[src/rtl/i2s_mic_pkg.sv]
// Shared types, default parameters and parameter legality check for the I2S mic receiver.
package i2s_mic_pkg;

    typedef enum logic {
        CH_LEFT  = 1'b0,
        CH_RIGHT = 1'b1
    } ch_t;

    localparam int DEF_CLK_DIV      = 32;
    localparam int DEF_SLOT_BITS    = 32;
    localparam int DEF_SAMPLE_WIDTH = 18;
    localparam int DEF_CHANNELS     = 1;

    function automatic bit params_ok(input int clk_div, input int slot_bits,
                                     input int sample_width, input int channels);
        return (clk_div >= 4) && ((clk_div % 2) == 0) &&
               (sample_width >= 1) && (slot_bits >= sample_width + 1) &&
               ((channels == 1) || (channels == 2));
    endfunction

endpackage

[src/rtl/i2s_clk_gen.sv]
// SCK/WS generator and slot sequencer for the I2S receiver.
// Latency: sck_out/ws_out are registered and track div_cnt/frame_cnt of the same cycle.
// Backpressure: none; free-running from reset.
module i2s_clk_gen
    import i2s_mic_pkg::*;
#(
    parameter int CLK_DIV   = DEF_CLK_DIV,
    parameter int SLOT_BITS = DEF_SLOT_BITS,
    localparam int OFF_W    = $clog2(SLOT_BITS)
) (
    input  logic             clk_in,
    input  logic             rst_in,
    output logic             sck_out,
    output logic             ws_out,
    output logic             cap_stb,
    output logic [OFF_W-1:0] slot_off,
    output ch_t              slot_ch
);

    localparam int DIV_W = $clog2(CLK_DIV);
    localparam int FRM_W = $clog2(2 * SLOT_BITS);

    logic [DIV_W-1:0] div_cnt;
    logic [DIV_W-1:0] div_nxt;
    logic [FRM_W-1:0] frame_cnt;
    logic [FRM_W-1:0] frame_nxt;

    always_comb begin
        cap_stb   = (div_cnt == DIV_W'(CLK_DIV - 1));
        div_nxt   = cap_stb ? '0 : div_cnt + DIV_W'(1);
        frame_nxt = frame_cnt;
        if (cap_stb) begin
            frame_nxt = (frame_cnt == FRM_W'(2 * SLOT_BITS - 1)) ? '0 : frame_cnt + FRM_W'(1);
        end
        // The capture at the end of an SCK period belongs to the slot position being entered,
        // which puts the MSB one SCK after the WS edge.
        slot_ch  = (frame_nxt >= FRM_W'(SLOT_BITS)) ? CH_RIGHT : CH_LEFT;
        slot_off = OFF_W'((slot_ch == CH_RIGHT) ? frame_nxt - FRM_W'(SLOT_BITS) : frame_nxt);
    end

    always_ff @(posedge clk_in) begin
        if (rst_in) begin
            div_cnt   <= '0;
            frame_cnt <= '0;
            sck_out   <= 1'b0;
            ws_out    <= 1'b0;
        end else begin
            div_cnt   <= div_nxt;
            frame_cnt <= frame_nxt;
            sck_out   <= (div_nxt >= DIV_W'(CLK_DIV / 2));
            ws_out    <= (frame_nxt >= FRM_W'(SLOT_BITS - 1)) &&
                         (frame_nxt <= FRM_W'(2 * SLOT_BITS - 2));
        end
    end

endmodule

[src/rtl/i2s_mic_rx.sv]
// I2S MEMS mic receiver: drives SCK/WS and deserialises SD into signed samples (mono mix: I2S_MIC_MONO_MIX_EN).
// Latency: sample_out/valid_out one cycle after the capture of the last significant bit; mono one cycle after right.
// Backpressure: none; the consumer must accept every valid_out strobe.
module i2s_mic_rx
    import i2s_mic_pkg::*;
#(
    parameter int CLK_DIV      = DEF_CLK_DIV,
    parameter int SLOT_BITS    = DEF_SLOT_BITS,
    parameter int SAMPLE_WIDTH = DEF_SAMPLE_WIDTH,
    parameter int CHANNELS     = DEF_CHANNELS
) (
    input  logic                    clk_in,
    input  logic                    rst_in,
    input  logic                    data_in,
    output logic                    sck_out,
    output logic                    ws_out,
    output logic [SAMPLE_WIDTH-1:0] sample_out,
    output logic                    channel_out,
    output logic                    valid_out
`ifdef I2S_MIC_MONO_MIX_EN
    ,
    output logic [SAMPLE_WIDTH-1:0] mono_out,
    output logic                    mono_valid_out
`endif
);

    localparam int OFF_W = $clog2(SLOT_BITS);

    if (!params_ok(CLK_DIV, SLOT_BITS, SAMPLE_WIDTH, CHANNELS)) begin : g_bad_params
        $error("i2s_mic_rx: illegal parameter combination");
    end

    logic                    cap_stb;
    logic [OFF_W-1:0]        slot_off;
    ch_t                     slot_ch;
    logic                    in_window;
    logic                    last_bit;
    logic                    emit;
    logic [SAMPLE_WIDTH-1:0] shift_q;
    logic [SAMPLE_WIDTH-1:0] shift_nxt;

    i2s_clk_gen #(
        .CLK_DIV   (CLK_DIV),
        .SLOT_BITS (SLOT_BITS)
    ) u_clk_gen (
        .clk_in   (clk_in),
        .rst_in   (rst_in),
        .sck_out  (sck_out),
        .ws_out   (ws_out),
        .cap_stb  (cap_stb),
        .slot_off (slot_off),
        .slot_ch  (slot_ch)
    );

    always_comb begin
        in_window = (slot_off >= OFF_W'(1)) && (slot_off <= OFF_W'(SAMPLE_WIDTH));
        last_bit  = cap_stb && (slot_off == OFF_W'(SAMPLE_WIDTH));
        emit      = last_bit && ((CHANNELS == 2) || (slot_ch == CH_LEFT));
        shift_nxt = (shift_q << 1) | SAMPLE_WIDTH'(data_in);
    end

    // Exactly SAMPLE_WIDTH shifts per slot fully refill the register, so it is never cleared per slot.
    always_ff @(posedge clk_in) begin
        if (rst_in) begin
            shift_q     <= '0;
            sample_out  <= '0;
            channel_out <= 1'b0;
            valid_out   <= 1'b0;
        end else begin
            valid_out <= emit;
            if (cap_stb && in_window) begin
                shift_q <= shift_nxt;
            end
            if (emit) begin
                sample_out  <= shift_nxt;
                channel_out <= slot_ch;
            end
        end
    end

`ifdef I2S_MIC_MONO_MIX_EN
    if (CHANNELS != 2) begin : g_bad_mono
        $error("i2s_mic_rx: mono mix needs CHANNELS == 2");
    end

    logic [SAMPLE_WIDTH-1:0] left_q;
    logic signed [SAMPLE_WIDTH:0] mix_sum;

    always_comb begin
        mix_sum = $signed({left_q[SAMPLE_WIDTH-1], left_q}) +
                  $signed({sample_out[SAMPLE_WIDTH-1], sample_out});
    end

    always_ff @(posedge clk_in) begin
        if (rst_in) begin
            left_q         <= '0;
            mono_out       <= '0;
            mono_valid_out <= 1'b0;
        end else begin
            mono_valid_out <= valid_out && (channel_out == CH_RIGHT);
            if (valid_out && (channel_out == CH_LEFT)) begin
                left_q <= sample_out;
            end
            if (valid_out && (channel_out == CH_RIGHT)) begin
                mono_out <= SAMPLE_WIDTH'(mix_sum >>> 1);
            end
        end
    end
`endif

endmodule

[config.mk]
export PLATFORM = asap7
export DESIGN_NAME = i2s_mic_rx
export DESIGN_NICKNAME = d
export VERILOG_FILES = /design/src/rtl/i2s_mic_pkg.sv /design/src/rtl/i2s_clk_gen.sv /design/src/rtl/i2s_mic_rx.sv
export SDC_FILE = /design/constraint.sdc
export NUM_CORES = 1
export LEC_CHECK = 0
export ABC_AREA = 1
export BUFFER_PORTS_ARGS = -buffer_cell BUFx2_ASAP7_75t_R
export CAP_MARGIN = 20
export CORE_MARGIN = 1
export CORE_UTILIZATION = 40
export CORNER = BC
export DETAILED_ROUTE_END_ITERATION = 10
export PLACE_DENSITY = 0.7
export SETUP_SLACK_MARGIN = 20.0
export SLEW_MARGIN = 10
export SYNTH_ARGS = -nofsm -noshare
export SYNTH_HDL_FRONTEND = slang
export SYNTH_SLANG_ARGS = --single-unit
[constraint.sdc]
# times in ps, capacitances in fF
create_clock -name clk_in -period 770 [get_ports clk_in]
set_clock_uncertainty 15 [all_clocks]
set_input_delay 154 -clock clk_in [delete_from_list [all_inputs] [get_ports clk_in]]
set_output_delay 154 -clock clk_in [all_outputs]
set_load 2 [all_outputs]
[asap7_excerpts/config.mk]
# Some lines of asap7/config.mk
# The design's config.mk overrides what is set with ?=.
export DONT_USE_CELLS          = *x1p*_ASAP7* *xp*_ASAP7*
export DONT_USE_CELLS          += SDF* ICG*
export IO_PLACER_H             ?= M4
export IO_PLACER_V             ?= M5
export MIN_ROUTING_LAYER       ?= M2
export MIN_CLK_ROUTING_LAYER   ?= M4
export MAX_ROUTING_LAYER       ?= M7
[asap7_excerpts/tech.lef]
# Some lines of asap7/lef/asap7_tech_1x_201209.lef
LAYER M2
  TYPE ROUTING ;
  DIRECTION HORIZONTAL ;
  WIDTH 0.018 ;
  PITCH 0.045 0.036 ;
END M2
LAYER M3
  TYPE ROUTING ;
  DIRECTION VERTICAL ;
  PITCH 0.036 ;
  WIDTH 0.018 ;
END M3
LAYER M4
  TYPE ROUTING ;
  DIRECTION HORIZONTAL ;
  PITCH 0.048 ;
  WIDTH 0.024 ;
END M4
LAYER M5
  TYPE ROUTING ;
  DIRECTION VERTICAL ;
  PITCH 0.048 ;
  WIDTH 0.024 ;
END M5
LAYER M6
  TYPE ROUTING ;
  DIRECTION HORIZONTAL ;
  PITCH 0.064 ;
  WIDTH 0.032 ;
END M6
LAYER M7
  TYPE ROUTING ;
  DIRECTION VERTICAL ;
  PITCH 0.064 ;
  WIDTH 0.032 ;
  TYPE ROUTING ;
  DIRECTION VERTICAL ;
END M7
# Some lines of asap7/lef/asap7sc7p5t_28_R_1x_220121a.lef
SITE asap7sc7p5t
  CLASS CORE ;
  SIZE 0.054 BY 0.270 ;
END asap7sc7p5t
[asap7_excerpts/setRC.tcl]
# Some lines of asap7/setRC.tcl
# kohm/um and fF/um, for estimates until the routed wires are extracted.
set_layer_rc -layer M2 -resistance 4.62311E-02 -capacitance 1.84542E-01
set_layer_rc -layer M3 -resistance 3.63251E-02 -capacitance 1.53955E-01
set_layer_rc -layer M4 -resistance 2.03083E-02 -capacitance 1.89434E-01
set_layer_rc -layer M5 -resistance 1.93005E-02 -capacitance 1.71593E-01
set_layer_rc -layer M6 -resistance 1.18619E-02 -capacitance 1.76146E-01
set_layer_rc -layer M7 -resistance 1.25311E-02 -capacitance 1.47030E-01
set_wire_rc -signal -resistance 3.23151E-02 -capacitance 1.73323E-01
set_wire_rc -clock -resistance 5.13971E-02 -capacitance 1.44549E-01
[asap7_excerpts/cells.lib]
/* Parts of the Liberty data used for synthesis and timing (excerpt, values as in the source).
   Cells: for some kinds of gate, the type with the most total area after synthesis of the first
   run. Some cells of the worst setup path after layout of the first run are included. Delay tables
   are given for some arcs of that path, cut to the rows and columns near its slews and loads. Where
   several tables fit an arc's edges, the slowest sets its delay; tables that set no delay on this
   path are left out. Units and nominal conditions, the same in each file, are given once.
   Everything else is left out. */
/* asap7/lib/NLDM/asap7sc7p5t_AO_RVT_FF_nldm_211120.lib.gz */
library (asap7sc7p5t_AO_RVT_FF_nldm_211120) {
  delay_model : table_lookup;
  capacitive_load_unit (1,ff);
  leakage_power_unit : "1pW";
  time_unit : "1ps";
  voltage_unit : "1V";
  input_threshold_pct_fall : 50;
  input_threshold_pct_rise : 50;
  nom_temperature : 0;
  nom_voltage : 0.77;
  output_threshold_pct_fall : 50;
  output_threshold_pct_rise : 50;
  slew_lower_threshold_pct_fall : 10;
  slew_lower_threshold_pct_rise : 10;
  slew_upper_threshold_pct_fall : 90;
  slew_upper_threshold_pct_rise : 90;
  operating_conditions (PVT_0P77V_0C) {
    process : 1;
    temperature : 0;
    voltage : 0.77;
  }
  lu_table_template (delay_template_7x7_x1) {
    variable_1 : input_net_transition;
    variable_2 : total_output_net_capacitance;
  }
  cell (AOI21x1_ASAP7_75t_R) {
    area : 0.11664;
    leakage_power () {
      value : 80.7926;
    }
    pin (Y) {
      direction : output;
      function : "(!A1 * !B) + (!A2 * !B)";
      timing () {
        related_pin : "A1";
        timing_sense : negative_unate;
        timing_type : combinational;
        cell_rise (delay_template_7x7_x1) {
          index_1 ("20, 40");
          index_2 ("0.36, 0.72");
          values ( \
            "8.19471, 9.52115", \
            "10.0914, 11.7436" \
          );
        }
      }
    }
    pin (A1) {
      direction : input;
      capacitance : 1.23979;
    }
    pin (A2) {
      direction : input;
      capacitance : 1.08977;
    }
    pin (B) {
      direction : input;
      capacitance : 1.24162;
    }
  }
}
/* asap7/lib/NLDM/asap7sc7p5t_INVBUF_RVT_FF_nldm_220122.lib.gz */
library (asap7sc7p5t_INVBUF_RVT_FF_nldm_211120) {
  lu_table_template (delay_template_7x7_x1) {
    variable_1 : input_net_transition;
    variable_2 : total_output_net_capacitance;
  }
  cell (INVx1_ASAP7_75t_R) {
    area : 0.04374;
    pin (Y) {
      direction : output;
      function : "!A";
      timing () {
        related_pin : "A";
        timing_sense : negative_unate;
        timing_type : combinational;
        cell_fall (delay_template_7x7_x1) {
          index_1 ("20, 40, 80");
          index_2 ("0.72, 1.44");
          values ( \
            "7.4414, 10.1602", \
            "9.35102, 13.0167", \
            "11.6061, 16.525" \
          );
        }
      }
    }
    pin (A) {
      direction : input;
      capacitance : 0.683716;
    }
  }
}
/* asap7/lib/NLDM/asap7sc7p5t_OA_RVT_FF_nldm_211120.lib.gz */
library (asap7sc7p5t_OA_RVT_FF_nldm_211120) {
  cell (OAI21x1_ASAP7_75t_R) {
    area : 0.11664;
    leakage_power () {
      value : 91.5746;
    }
    pin (Y) {
      direction : output;
      function : "(!A1 * !A2) + (!B)";
    }
    pin (A1) {
      direction : input;
      capacitance : 1.23921;
    }
    pin (A2) {
      direction : input;
      capacitance : 1.07892;
    }
    pin (B) {
      direction : input;
      capacitance : 1.37889;
    }
  }
}
/* asap7/lib/NLDM/asap7sc7p5t_SIMPLE_RVT_FF_nldm_211120.lib.gz */
library (asap7sc7p5t_SIMPLE_RVT_FF_nldm_250407) {
  lu_table_template (delay_template_7x7) {
    variable_1 : input_net_transition;
    variable_2 : total_output_net_capacitance;
  }
  cell (NAND2x1_ASAP7_75t_R) {
    area : 0.08748;
    cell_leakage_power : 73.0228;
    leakage_power () {
      value : 73.0228;
    }
    pin (Y) {
      direction : output;
      function : "(!A) + (!B)";
      timing () {
        related_pin : "B";
        timing_sense : negative_unate;
        timing_type : combinational;
        cell_fall (delay_template_7x7) {
          index_1 ("160, 320");
          index_2 ("1.44, 2.88, 5.76");
          values ( \
            "16.9624, 26.0131, 40.2937", \
            "17.6799, 29.8127, 48.5209" \
          );
        }
      }
    }
    pin (A) {
      direction : input;
      capacitance : 1.07898;
    }
    pin (B) {
      direction : input;
      capacitance : 1.08055;
    }
  }
  cell (NOR2x1_ASAP7_75t_R) {
    area : 0.08748;
    pin (Y) {
      direction : output;
      function : "(!A * !B)";
      timing () {
        related_pin : "B";
        timing_sense : negative_unate;
        timing_type : combinational;
        cell_fall (delay_template_7x7) {
          index_1 ("20, 40");
          index_2 ("0.72, 1.44");
          values ( \
            "8.81029, 11.4265", \
            "11.1162, 14.5169" \
          );
        }
      }
    }
    pin (A) {
      direction : input;
      capacitance : 1.08944;
    }
    pin (B) {
      direction : input;
      capacitance : 1.10419;
    }
  }
  cell (XOR2x2_ASAP7_75t_R) {
    area : 0.16038;
    pin (Y) {
      direction : output;
      function : "(A * !B) + (!A * B)";
      timing () {
        related_pin : "A";
        timing_sense : positive_unate;
        timing_type : combinational;
        when : "!B";
        cell_fall (delay_template_7x7) {
          index_1 ("5, 10, 20, 40");
          index_2 ("1.44, 2.88, 5.76, 11.52");
          values ( \
            "18.7489, 21.3266, 25.5636, 32.9249", \
            "20.2846, 22.86, 27.0952, 34.4645", \
            "23.4707, 26.0325, 30.2648, 37.6291", \
            "28.8609, 31.5017, 35.8033, 43.1942" \
          );
        }
      }
    }
    pin (A) {
      direction : input;
      capacitance : 0.995826;
    }
    pin (B) {
      direction : input;
      capacitance : 1.08174;
    }
  }
}
/* asap7/lib/NLDM/asap7sc7p5t_SEQ_RVT_FF_nldm_220123.lib */
library (asap7sc7p5t_SEQ_RVT_FF_nldm_220123) {
  lu_table_template (delay_template_7x7) {
    variable_1 : input_net_transition;
    variable_2 : total_output_net_capacitance;
  }
  cell (DFFHQNx1_ASAP7_75t_R) {
    area : 0.2916;
    leakage_power () {
      value : 150.698;
    }
    pin (QN) {
      direction : output;
      function : "IQN";
      timing () {
        related_pin : "CLK";
        timing_sense : non_unate;
        timing_type : rising_edge;
        cell_rise (delay_template_7x7) {
          index_1 ("20, 40");
          index_2 ("1.44, 2.88, 5.76, 11.52");
          values ( \
            "41.225, 46.6707, 55.7888, 71.7458", \
            "44.9369, 50.3807, 59.4977, 75.4545" \
          );
        }
      }
    }
    pin (CLK) {
      direction : input;
      capacitance : 0.52201;
    }
    pin (D) {
      direction : input;
      capacitance : 0.62135;
    }
    ff (IQN,IQNN) {
      clocked_on : "CLK";
      next_state : "!D";
    }
  }
}
# == Word level (Yosys, flattened, before mapping) ==
# Index checks and enable logic that the tools add are counted.
# word_totals
ff_bits,50
elab_cells,32
in_bits,3
output_inout_bits,22
# classes
eq_ne,3
magnitude_cmp,6
n_bitwise,2
add_sub_neg,3
n_reduce_logical,5
n_mux,5
# op_table
op,n
18-bit by 1-bit OR with 18-bit output,1
6-bit two-way mux,2
5-bit == test (second input constant),2
5-bit two-way mux,2
6-bit by 1-bit adder with 6-bit output (second input constant),1
6-bit == test (second input constant),1
6-bit by 5-bit >= comparator with 1-bit output (second input constant),1
6-bit >= comparator (second input constant),1
6-bit <= comparator (second input constant),1
5-bit by 1-bit adder with 5-bit output (second input constant),1
5-bit by 1-bit >= comparator with 1-bit output (second input constant),1
5-bit >= comparator (second input constant),1
5-bit <= comparator (second input constant),1
1-bit logical AND,5
5-bit by 1-bit subtractor with 5-bit output (second input constant),1
1-bit two-way mux,1
1-bit NOT,1

# == Depth between registers and ports, before layout ==
# Gate-level depths: netlist of the first run.
# depth
word_depth,9
ltp_mapped,13
depth_no_buf,11

# == Cells and area by module ==
# A second synthesis of the first run with hierarchy kept.
# unflattened
hier_cells,287
area_unflattened_um2,39.089
# by_module_without_submodules
module,cells_per_inst,seq_area_each_um2,n_inst,area_per_inst_um2
i2s_mic_rx,194,10.789,1,27.658
i2s_clk_gen,93,3.499,1,11.431

# == Worst setup path after synthesis of the first run ==
# No wires, ideal clock.
# synth_path
path_type,register -> register
from,reg u_clk_gen.div_cnt[0]
to,reg channel_out
arrival_time_ps,230.9
n_path_buf,1
period_less_slack_ps,261.2
path_slack_ps,508.8
stages_incl_launch_ff,12
setup_time_ps,15.3
path_cell_list,DFFHQNx1 > NOR2x2 > NAND2x2 > NOR2x2 > NAND2x2 > NOR2x1 > XOR2x2 > NAND2x1 > INVx1 > NAND2x1 > BUFx6f > AND3x1
# synth_via
elab_chain_len,8
word_cells_on_any_way,10
classes_between,add/sub: 1; order compare: 1; eq/ne: 2; mux: 3; bitwise: 1; reduce/logical: 2
# synth_lines
element,line,rtl
"start, declared",i2s_clk_gen.sv:23,logic [DIV_W-1:0] div_cnt;
"start signal, assigned",i2s_clk_gen.sv:48,div_cnt <= div_nxt;
5-bit == test *,i2s_clk_gen.sv:29,cap_stb = (div_cnt == DIV_W'(CLK_DIV - 1));
6-bit two-way mux,i2s_clk_gen.sv:32,if (cap_stb) begin
6-bit >= comparator,i2s_clk_gen.sv:37,slot_ch = (frame_nxt >= FRM_W'(SLOT_BITS)) ? CH_RIGHT : CH_LEFT;
1-bit two-way mux,i2s_clk_gen.sv:37,
5-bit two-way mux,i2s_clk_gen.sv:38,slot_off = OFF_W'((slot_ch == CH_RIGHT) ? frame_nxt - FRM_W'(SLOT_BITS) : frame_nxt);
5-bit == test,i2s_mic_rx.sv:57,last_bit = cap_stb && (slot_off == OFF_W'(SAMPLE_WIDTH));
1-bit logical AND,i2s_mic_rx.sv:57,
1-bit logical AND,i2s_mic_rx.sv:58,emit = last_bit && ((CHANNELS == 2) || (slot_ch == CH_LEFT));
"end signal, assigned",i2s_mic_rx.sv:76,channel_out <= slot_ch;
"end, declared",i2s_mic_rx.sv:18,"output logic channel_out,"
# Every way passes the cells marked *; elsewhere a longest branch is shown, timed or not.
# A chain may end at the register's enable or synchronous reset.

# == Final worst setup path of the first run ==
# layout_path
from,reg u_clk_gen.div_cnt[0]
to,reg sample_out[8]
# layout_via
elab_chain_len,8
word_cells_on_any_way,10
classes_between,add/sub: 1; order compare: 1; eq/ne: 2; mux: 3; bitwise: 1; reduce/logical: 2
# layout_lines
element,line,rtl
5-bit == test *,i2s_clk_gen.sv:29,
6-bit two-way mux,i2s_clk_gen.sv:32,
6-bit >= comparator,i2s_clk_gen.sv:37,
1-bit two-way mux,i2s_clk_gen.sv:37,
5-bit two-way mux,i2s_clk_gen.sv:38,
5-bit == test,i2s_mic_rx.sv:57,
1-bit logical AND,i2s_mic_rx.sv:57,
1-bit logical AND *,i2s_mic_rx.sv:58,
"end signal, assigned",i2s_mic_rx.sv:75,sample_out <= shift_nxt;
"end, declared",i2s_mic_rx.sv:17,"output logic [SAMPLE_WIDTH-1:0] sample_out,"
# Marks and branches as above.

# == Use of the excerpt's cells after synthesis of the first run ==
# synth_cell_usage
cell_type,n,total_area_um2
DFFHQNx1,49,14.288
AOI21x1,39,4.549
NAND2x1,47,4.112
OAI21x1,24,2.799
INVx1,50,2.187
NOR2x1,14,1.225
XOR2x2,2,0.321
other types (18),66,8.806
all cells,291,38.287

# == Slew, load and delay along the final worst setup path of the first run ==
# Loads are pin plus wire capacitance. Wire resistance can move a delay away from a plain table lookup.
# layout_path_start
path_type,register -> register
launch_clock_arrival_ps,39.7
# layout_path_arcs
cell_type,pins,edges,wire_delay_in_ps,input_slew_ps,fanout,load_fF,cell_delay_ps
DFFHQNx1,CLK->QN,rise->rise,0.0,29.3,2,2.88,48.3
NOR2x2,A->Y,rise->fall,0.2,26.1,5,6.88,19.5
NAND2x2,A->Y,fall->rise,0.9,25.5,6,8.11,23.5
NOR2x2,B->Y,rise->fall,0.6,32.6,5,8.68,22.0
NAND2x2,B->Y,fall->rise,1.0,37.2,4,5.84,22.1
NOR2x1,B->Y,rise->fall,0.3,26.9,1,1.11,11.2
XOR2x2,A->Y,fall->fall,0.1,16.0,3,3.44,25.5
NAND2x1,B->Y,fall->rise,0.2,13.8,2,2.83,14.9
INVx1,A->Y,rise->fall,0.1,27.7,1,1.11,9.8
NAND2x1,B->Y,fall->rise,0.1,11.9,20,24.64,69.3
NAND2x1,B->Y,rise->fall,5.9,161.8,1,1.52,17.4
AOI21x1,A1->Y,fall->rise,0.1,31.6,1,0.69,10.7
# layout_capture
arrival_time_ps,343.4
required_ps,783.8
path_slack_ps,440.4

==> run_results.csv, run 1 <==
group,metric,value,unit
run_status,status,"finished, final reports clean",
placement,hpwl,370,um
sta,fmax,3.03,GHz
pwr,report.power.total,143,uW
final_layout,mostFrequentLayoutCells,"INVx1, DFFHQNx1, NAND2x1",
pwr,switching_power,32.8,uW
critical_path,required,784,ps
critical_path,crit_arrival,343,ps
critical_path,crit_buf_inv,1,
cts,cts_resized,0,
pwr,switching_share,0.229,
placement,place_congestion,0.564,
cts,clk_path_buf_depth,2,
cts,cts_setup_buffers,0,
pwr,pwr-share-seq,0.671,
global_route,grt_usage,0.0499,
cts,cts_tree,"built",
logic_synthesis,yosysWarnings,1,
routing,dr.pass1.iters,2,
pwr,peakVddDrop,0.00101,V
logic_synthesis,yosysUniqueCellTypes,25,
sta,fin_crit_sh,0.428,
logic_synthesis,ys_ff_latch,49,
final_layout,fill_cells,481,
final_layout,areaGrowthSynthToFinish,6.82,%
pwr,p_int,110,uW
cts,insertion_delay,41,ps
pwr,power_frac_comb,0.030,
placement,portBuffers,24,
placement,pre_cts_ws,426,ps
final_layout,layout_commonest_cell,"INVx1",
cts,numCtsBuffers,5,
flow_run,drv_cap,0,
global_route,grt_pass1_vias,2110,
global_route,global_route.usage.m2,0.116,
floorplan,coreArea,91.9,um^2
final_layout,diodes,0,
pwr,power_frac_clock,0.299,
global_route,grt_pass1_wl,913,um
sta,finalCriticalPeriod,330,ps
sta,max_slew_margin,0.390,
routing,wire_per_inst,1.38,um
sta,finalHoldViolCount,0,
logic_synthesis,synth_area_leaders,"DFFHQNx1, AOI21x1, NAND2x1",
global_route,grt_busiest_layer,"M2",
global_route,grt_max_degree,44,
routing,ant_nets,0,
global_route,grt_util_m4,0.0213,
critical_path,worstPathCellList,"NOR2x2 > NAND2x2 > NOR2x2 > NAND2x2 > NOR2x1 > XOR2x2 > NAND2x1 > INVx1 > NAND2x1 > NAND2x1 > AOI21x1",
cts,root_buffer,"BUFx2",
cts,clock_sinks,49,
pwr,p_leak,23.9,nW
final_layout,drive_gt1_frac,0.179,
floorplan,dieHeight,11.8,um
sta,drv_slew,0,
pwr,p_per_area,3500,nW/um^2
critical_path,worstSetupStartpointType,"flop",
routing,routed_wl,520,um
floorplan,num_rows,35,
sta,fin_ws,440,ps
routing,drc,0,
routing,vias_per_cell,5.88,
logic_synthesis,netlist_area,38.3,um^2
sta,worstMarginPinSlew,195,ps
sta,final-setup-viol-count,0,
logic_synthesis,yosysSeqAreaShare,0.373,
routing,via_count,2216,
sta,rsz0062_at_grt,"false",
critical_path,cp_max_fo,20,
critical_path,cp_common_cell,"NAND2x1",
routing,drt_iter0_markers,62,
critical_path,crit_slowest_cell,"NAND2x1",
floorplan,initial_core_util,0.417,
cts,path_clk_slew,30,ps
logic_synthesis,synth_top_area_frac,0.373,
critical_path,crit_type,"reg -> reg",
sta,fin_tns_setup,0,ps
global_route,grt_use_m3,0.0927,
logic_synthesis,syn_nets,294,
min_path,holdCritPathClass,"reg -> reg",
critical_path,crit_path_end_kind,"flop",
final_layout,fin_nets,309,
critical_path,critPathMaxStageDelay,69,ps
cts,h-tree-depth,2,
cts,holdBufCountCts,0,
floorplan,ios,25,
floorplan,die_width,11.8,um
logic_synthesis,syn_inst,291,
logic_synthesis,yosysTopAreaCell,"DFFHQNx1",
global_route,grt_overflow,0,
logic_synthesis,synth_area_per_cell,0.132,um^2
floorplan,fp.dieArea,139,um^2
critical_path,crit_family,"simple AND/OR/NAND/NOR gates",
## final timing paths
path | slack, ps | cells past startpoint | to | start
hold reg to reg | 28 | 2 | channel_out | channel_out
hold / removal | 28 | 2 | channel_out | channel_out
setup reg to reg | 440 | 11 | sample_out[8] | u_clk_gen.div_cnt[0]
setup / recovery | 440 | 11 | sample_out[8] | u_clk_gen.div_cnt[0]
## stage by stage
stage,instance area [um^2],instances,hold WS [ps],util
2_1_floorplan,38.3,291,28.2,-
3_3_place_gp,40.2,368,26.8,0.437
3_5_place_dp,40.3,369,27.5,0.439
4_1_cts,40.9,377,28.6,0.445
5_1_grt,40.9,377,32.3,0.445
6_report,40.9,377,28.0,0.445
## worst register-to-register path, stage by stage (launching register included)
cell and delay (ps):
DFFHQNx1 48, NOR2x2 20, NAND2x2 24, NOR2x2 23
NAND2x2 23, NOR2x1 11, XOR2x2 26, NAND2x1 15
INVx1 10, NAND2x1 69, NAND2x1 23, AOI21x1 11
## power by group through the flow
stage	sequential [mW]	clock [mW]	combinational, mW
3_5_place_dp	0.100	0	0.00430
3_3_place_gp	0.100	0	0.00427
5_1_grt	0.0963	0.0460	0.00454
6_report	0.0962	0.0428	0.00425
4_1_cts	0.0962	0.0438	0.00431
2_1_floorplan	0.100	0	0.00407
## Yosys cell counts
cell / instances
INVx1: 50
DFFHQNx1: 49
NAND2x1: 47
AOI21x1: 39
OAI21x1: 24
NAND3x1: 20
NOR2x1: 14
NOR2x2: 7
BUFx2: 5
BUFx3: 5
BUFx6f: 5
NAND2x2: 5
AND3x1: 4
AND2x2: 3
INVx2: 2
NOR3x1: 2
XOR2x2: 2
AO21x1: 1
AOI22x1: 1
BUFx12f: 1
BUFx4f: 1
NAND3x2: 1
OA21x2: 1
OR4x1: 1
XNOR2x2: 1
## final cells by class
cell class | count | area [um^2] | area share
clock buffers | 8 | 0.583 | 0.0143
multi-input cells | 173 | 19.8 | 0.484
repair buffers | 25 | 1.90 | 0.0463
flip-flops and latches | 49 | 14.3 | 0.349
inverters | 52 | 2.30 | 0.0563
well taps | 70 | 2.04 | 0.0499
## state kept, by name, summed over array words and instances, names as in the netlist
name                 cells
shift_q                 17
u_clk_gen.ws_out         1
u_clk_gen.frame_cnt      6
valid_out                1
channel_out              1
u_clk_gen.div_cnt        5
sample_out              18
## layer usage
layer	wire length [um]	vias to the layer above
M2	236	1196
M4	38	14
M6	0	0
M5	13	0
M1	-	928
M3	231	78
M7	0	-
## logic make-up (layout without fill, tap and decap cells)
logic type                after synthesis  count (layout)  synth area share
and+or+nand+nor                       104             104             0.304
xor gates and xnor gates                3               3            0.0126
DFF                                    49              49             0.373
buffers and inverters                  69              85             0.110
AOI/OAI and AO/OA                      66              66             0.201
Note: power is estimated with default switching activity, not from simulation.
==> inputs of run 2 (changes only) <==
Clock period 770 ps to 310 ps, I/O delays scaled along.
==> run 2 against run 1 <==
  * Final area is 1.9% higher
  * Die area stayed put
  * Worst hold slack worse by 9.9 ps
  * Flip-flop and latch count stayed put
  * Utilization is 0.86 points higher
  * Register-to-register slack worse by 410 ps
  * Critical path type unchanged
  * Cell count is 1.9% higher
  * Sequential power is 150% higher
  * Setup slack worse by 410 ps
  * Clock power grew to 2.5 times the previous value
  * Power is 150% higher
==> run_results.csv, run 2 (synthesized netlist as in run 1, its figures left out) <==
group,metric,value,unit
sta,max_slew_margin,0.491,
min_path,holdPathStages,2,
final_layout,regArea,14.3,um^2
global_route,global_route.usage.m2,0.118,
critical_path,crit_type,"reg -> reg",
sta,finalHoldViolCount,0,
cts,cts_resized,0,
floorplan,ios,25,
routing,wl_m4,34,um
cts,root_buffer,"BUFx2",
final_layout,diodes,0,
global_route,grt_max_degree,40,
cts,numCtsBuffers,5,
pwr,p_per_area,8560,nW/um^2
placement,pre_cts_ws,32.9,ps
sta,final-setup-viol-count,0,
final_layout,fin_nets,317,
global_route,grt_use_m3,0.0943,
routing,drc,0,
final_layout,regMostFlops,"sample_out",
sta,finalCriticalPeriod,277,ps
placement,hpwl,382,um
final_layout,layout_commonest_cell,"INVx1",
sta,fin_ws,33.1,ps
critical_path,crit_arrival,292,ps
pwr,peakVddDrop,0.00266,V
critical_path,r2r_cells,12,
global_route,grt_busiest_layer,"M2",
global_route,grt_pass1_wl,916,um
critical_path,crit_path_end_kind,"flop",
sta,worstMarginPinSlew,163,ps
routing,routed-wl-m3,240,um
placement,portBuffers,24,
cts,holdBufCountCts,0,
pwr,p_leak,25.4,nW
floorplan,coreArea,91.9,um^2
final_layout,mostFrequentLayoutCells,"INVx1, DFFHQNx1, NAND2x1",
cts,cts_setup_buffers,0,
global_route,grt_usage,0.0502,
floorplan,dieHeight,11.8,um
final_layout,fill_cells,467,
routing,drt_iter0_markers,75,
global_route,grt_util_m4,0.0190,
floorplan,initial_core_util,0.417,
routing,ant_nets,0,
floorplan,fp.dieArea,139,um^2
floorplan,die_width,11.8,um
global_route,grt_pass1_vias,2075,
sta,fin_crit_sh,0.893,
final_layout,multi_input_comb_area,19.8,um^2
min_path,holdCritPathClass,"in -> reg",
critical_path,reg2reg_slack,33,ps
sta,fin_tns_setup,0,ps
placement,place_congestion,0.519,
sta,fmax,3.61,GHz
flow_run,drv_cap,0,
sta,drv_slew,0,
cts,clk_path_buf_depth,2,
final_layout,drive_gt1_frac,0.197,
cts,cts_tree,"built",
routing,vias_per_cell,5.73,
cts,path_clk_slew,32,ps
critical_path,required,326,ps
pwr,report.power.total,357,uW
final_layout,areaGrowthSynthToFinish,8.87,%
global_route,grt_overflow,0,
cts,h-tree-depth,2,
floorplan,num_rows,35,
routing,wire_per_inst,1.38,um
sta,rsz0062_at_grt,"false",
routing,routed_wl,529,um
routing,via_count,2201,
final_layout,largest_reg_flops,18,
critical_path,worstSetupStartpointType,"flop",
run_status,status,"finished, final reports clean",
cts,insertion_delay,44,ps
critical_path,cp_max_fo,20,
cts,clock_sinks,49,
final_layout,top_regs,"sample_out x18, shift_q x17, u_clk_gen.frame_cnt x6",
routing,dr.pass1.iters,3,
routing,wirelength_m2,241,um
run 2: cell count changes in the layout (fill, tap and decap cells not counted), sizes merged:
cell,previous run,this run
INV,52,54
BUF,33,38
run 2: critical path: stages (launching register included):
cell and delay [ps]:
DFFHQNx1 61, NOR2x2 21, NAND2x1 16, NOR2x2 13, NAND2x2 19, NOR2x1 11
XOR2x2 25, NAND2x1 15, INVx1 10, NAND2x1 10, BUFx6f 23, NAND2x1 11
AOI21x1 9
run 2: final timing paths:
path / start / to
max reg2reg: u_clk_gen.frame_cnt[0] / sample_out[10]
min: rst_in / u_clk_gen.div_cnt[0]
max: u_clk_gen.frame_cnt[0] / sample_out[10]
min reg2reg: channel_out / channel_out
run 2: metrics by stage:
| step | util | instance area [um^2] | cells | hold WS [ps] |
|---|---|---|---|---|
| floorplan | - | 38.3 | 291 | 28.2 |
| global placement | 0.446 | 41.0 | 375 | 26.3 |
| finish | 0.454 | 41.7 | 384 | 18.1 |
| detailed placement | 0.446 | 41.0 | 375 | 27.5 |
| CTS | 0.452 | 41.5 | 382 | 16.7 |
| global route | 0.454 | 41.7 | 384 | 15.9 |
run 2: cell type report:
type / count / share of cell area
clock buffers: 5 / 0.00874
clock inverters: 2 / 0.00455
inverters: 52 / 0.0553
multi-input cells: 173 / 0.475
flip-flops and latches: 49 / 0.343
well taps: 70 / 0.0490
repair buffers: 33 / 0.0651
run 2: routing by layer:
| metal | up-vias | share of wire |
|---|---|---|
| M1 | 944 | - |
| M2 | 1187 | 0.46 |
| M3 | 57 | 0.45 |
| M4 | 13 | 0.064 |
| M5 | 0 | 0.025 |
| M6 | 0 | 0 |
| M7 | - | 0 |
run 2: power by group:
part | internal [mW] | total [mW] | switching (mW)
registers | 0.238 | 0.239 | 0.00107
clock network | 0.0274 | 0.107 | 0.0796
logic | 0.00239 | 0.0108 | 0.00834
total | 0.268 | 0.357 | 0.0890
==> inputs of run 3 (changes only) <==
Settings changed: CORE_ASPECT_RATIO set to 1.2.
==> run 3 against run 2 <==
  * Critical path depth stayed put
  * Sequential share of layout area is 0.26 points lower
  * Count of clock-buffer cells in the layout is 2 higher
  * Non-clock buffer count is 1 higher
  * First-iteration DRC count is 31% lower
  * Global-route usage is 0.083 points higher
  * Flip-flop and latch count stayed put
  * Cell count is 2.3% higher
  * Wire length is 2.1% higher
  * Worst hold slack better by 0.97 ps
  * Die area is 0.12% higher
==> run_results.csv, run 3 (synthesized netlist as in run 1, its figures left out) <==
group,metric,value,unit
pwr,p_leak,25.6,nW
routing,wl_m4,18,um
placement,portBuffers,24,
placement,place_congestion,0.505,
final_layout,multi_input_comb_area,19.8,um^2
routing,vias_per_cell,5.52,
floorplan,die_width,10.9,um
cts,insertion_delay,42,ps
routing,ant_nets,0,
sta,drv_slew,0,
critical_path,crit_type,"reg -> reg",
sta,fin_crit_sh,0.890,
routing,drt_iter0_markers,52,
cts,h-tree-depth,2,
final_layout,mostFrequentLayoutCells,"INVx1, NAND2x1, DFFHQNx1",
cts,root_buffer,"BUFx2",
global_route,grt_overflow,0,
sta,fin_tns_setup,0,ps
routing,wirelength_m2,212,um
critical_path,crit_buf_inv,3,
floorplan,coreArea,93.3,um^2
critical_path,crit_family,"simple AND/OR/NAND/NOR gates",
cts,clk_path_buf_depth,2,
pwr,p_per_area,8460,nW/um^2
min_path,holdCritPathClass,"in -> reg",
final_layout,layout_commonest_cell,"INVx1",
pwr,peakVddDrop,0.00261,V
cts,cts_tree,"built",
final_layout,largest_reg_flops,18,
sta,finalHoldViolCount,0,
critical_path,worstPathCellList,"INVx1 > NAND2x1 > NOR2x2 > NAND2x2 > NOR2x1 > XOR2x2 > NAND2x1 > INVx1 > NAND2x1 > BUFx3 > NAND2x1 > AOI21x1",
critical_path,required,324,ps
floorplan,fp.dieArea,139,um^2
routing,wire_per_inst,1.37,um
global_route,grt_max_degree,40,
critical_path,crit_arrival,290,ps
floorplan,ios,25,
floorplan,dieHeight,12.7,um
final_layout,fill_cells,484,
placement,hpwl,390,um
critical_path,crit_path_end_kind,"flop",
routing,routed_wl,540,um
sta,finalCriticalPeriod,276,ps
global_route,grt_usage,0.0510,
sta,max_slew_margin,0.685,
sta,rsz0062_at_grt,"false",
flow_run,drv_cap,0,
final_layout,drive_gt1_frac,0.206,
cts,path_clk_slew,32,ps
global_route,grt_pass1_vias,2146,
final_layout,top_regs,"sample_out x18, shift_q x17, u_clk_gen.frame_cnt x6",
critical_path,worstSetupStartpointType,"flop",
critical_path,cp_common_cell,"NAND2x1",
routing,routed-wl-m3,294,um
final_layout,areaGrowthSynthToFinish,9.94,%
final_layout,diodes,0,
sta,final-setup-viol-count,0,
routing,drc,0,
cts,clock_sinks,49,
critical_path,crit_slowest_cell,"DFFHQNx1",
final_layout,fin_util,0.451,
critical_path,cp_max_fo,8,
sta,worstMarginPinSlew,101,ps
floorplan,num_rows,39,
final_layout,fin_nets,318,
routing,via_count,2169,
critical_path,critPathMaxStageDelay,52,ps
cts,numCtsBuffers,5,
routing,dr.pass1.iters,3,
global_route,grt_pass1_wl,945,um
floorplan,initial_core_util,0.411,
run_status,status,"finished, final reports clean",
sta,fmax,3.62,GHz
final_layout,regArea,14.3,um^2
final_layout,regMostFlops,"sample_out",
-- run 3: cell count changes in the layout (fill, tap and decap cells not counted), sizes merged --
| cell | before | now |
|---|---|---|
| BUF | 38 | 41 |
| INV | 54 | 52 |
-- run 3: worst paths after layout --
| check | from | endpoint | slack, ps | cells past startpoint |
|---|---|---|---|---|
| worst max-delay path | u_clk_gen.frame_cnt[2] | sample_out[10] | 34 | 12 |
| worst min-delay path | rst_in | u_clk_gen.div_cnt[0] | 19 | 2 |
| worst max register to register | u_clk_gen.frame_cnt[2] | sample_out[10] | 34 | 12 |
| worst min register to register | channel_out | channel_out | 28 | 2 |
-- run 3: final cells by class --
class | count | share of cell area
Multi-Input combinational cell | 173 | 0.470
Sequential cell | 49 | 0.340
Timing Repair Buffer | 34 | 0.0679
Inverter | 52 | 0.0547
Tap cell | 78 | 0.0540
Clock buffer | 7 | 0.0132
-- run 3: power by group --
group | total [mW] | switching (mW) | internal, mW
combinational | 0.0111 | 0.00846 | 0.00267
sequential | 0.239 | 0.00109 | 0.238
clock | 0.106 | 0.0723 | 0.0338
-- run 3: what timing repair did --
item / in CTS / in global routing
setup endpoints to repair: 0 / 18
endpoints found under the hold margin: 0 / 0
resized for setup: 0 / 2
setup buffers: 0 / 3
hold buffers: 0 / 0
-- run 3: routing by layer --
layer,vias to the layer above,track usage,part of all wire
M2,1156,0.109,0.39
M5,0,0.0160,0.028
M3,47,0.107,0.54
M1,945,-,-
M4,21,0.0154,0.033
M6,0,0,0
M7,-,0,0
-- run 3: per-stage QoR --
stage | cell area (um^2) | setup WS [ps] | std cells | total power [mW] | hold slack [ps]
after global placement | 41.2 | 35.0 | 383 | 0.260 | 26.9
after global routing | 42.1 | 21.4 | 393 | 0.366 | 17.0
after floorplan | 38.3 | 48.8 | 291 | 0.258 | 28.2
after detailed placement | 41.2 | 29.2 | 383 | 0.260 | 27.4
final | 42.1 | 34.1 | 393 | 0.356 | 19.1
after CTS | 41.8 | 23.0 | 390 | 0.360 | 17.2
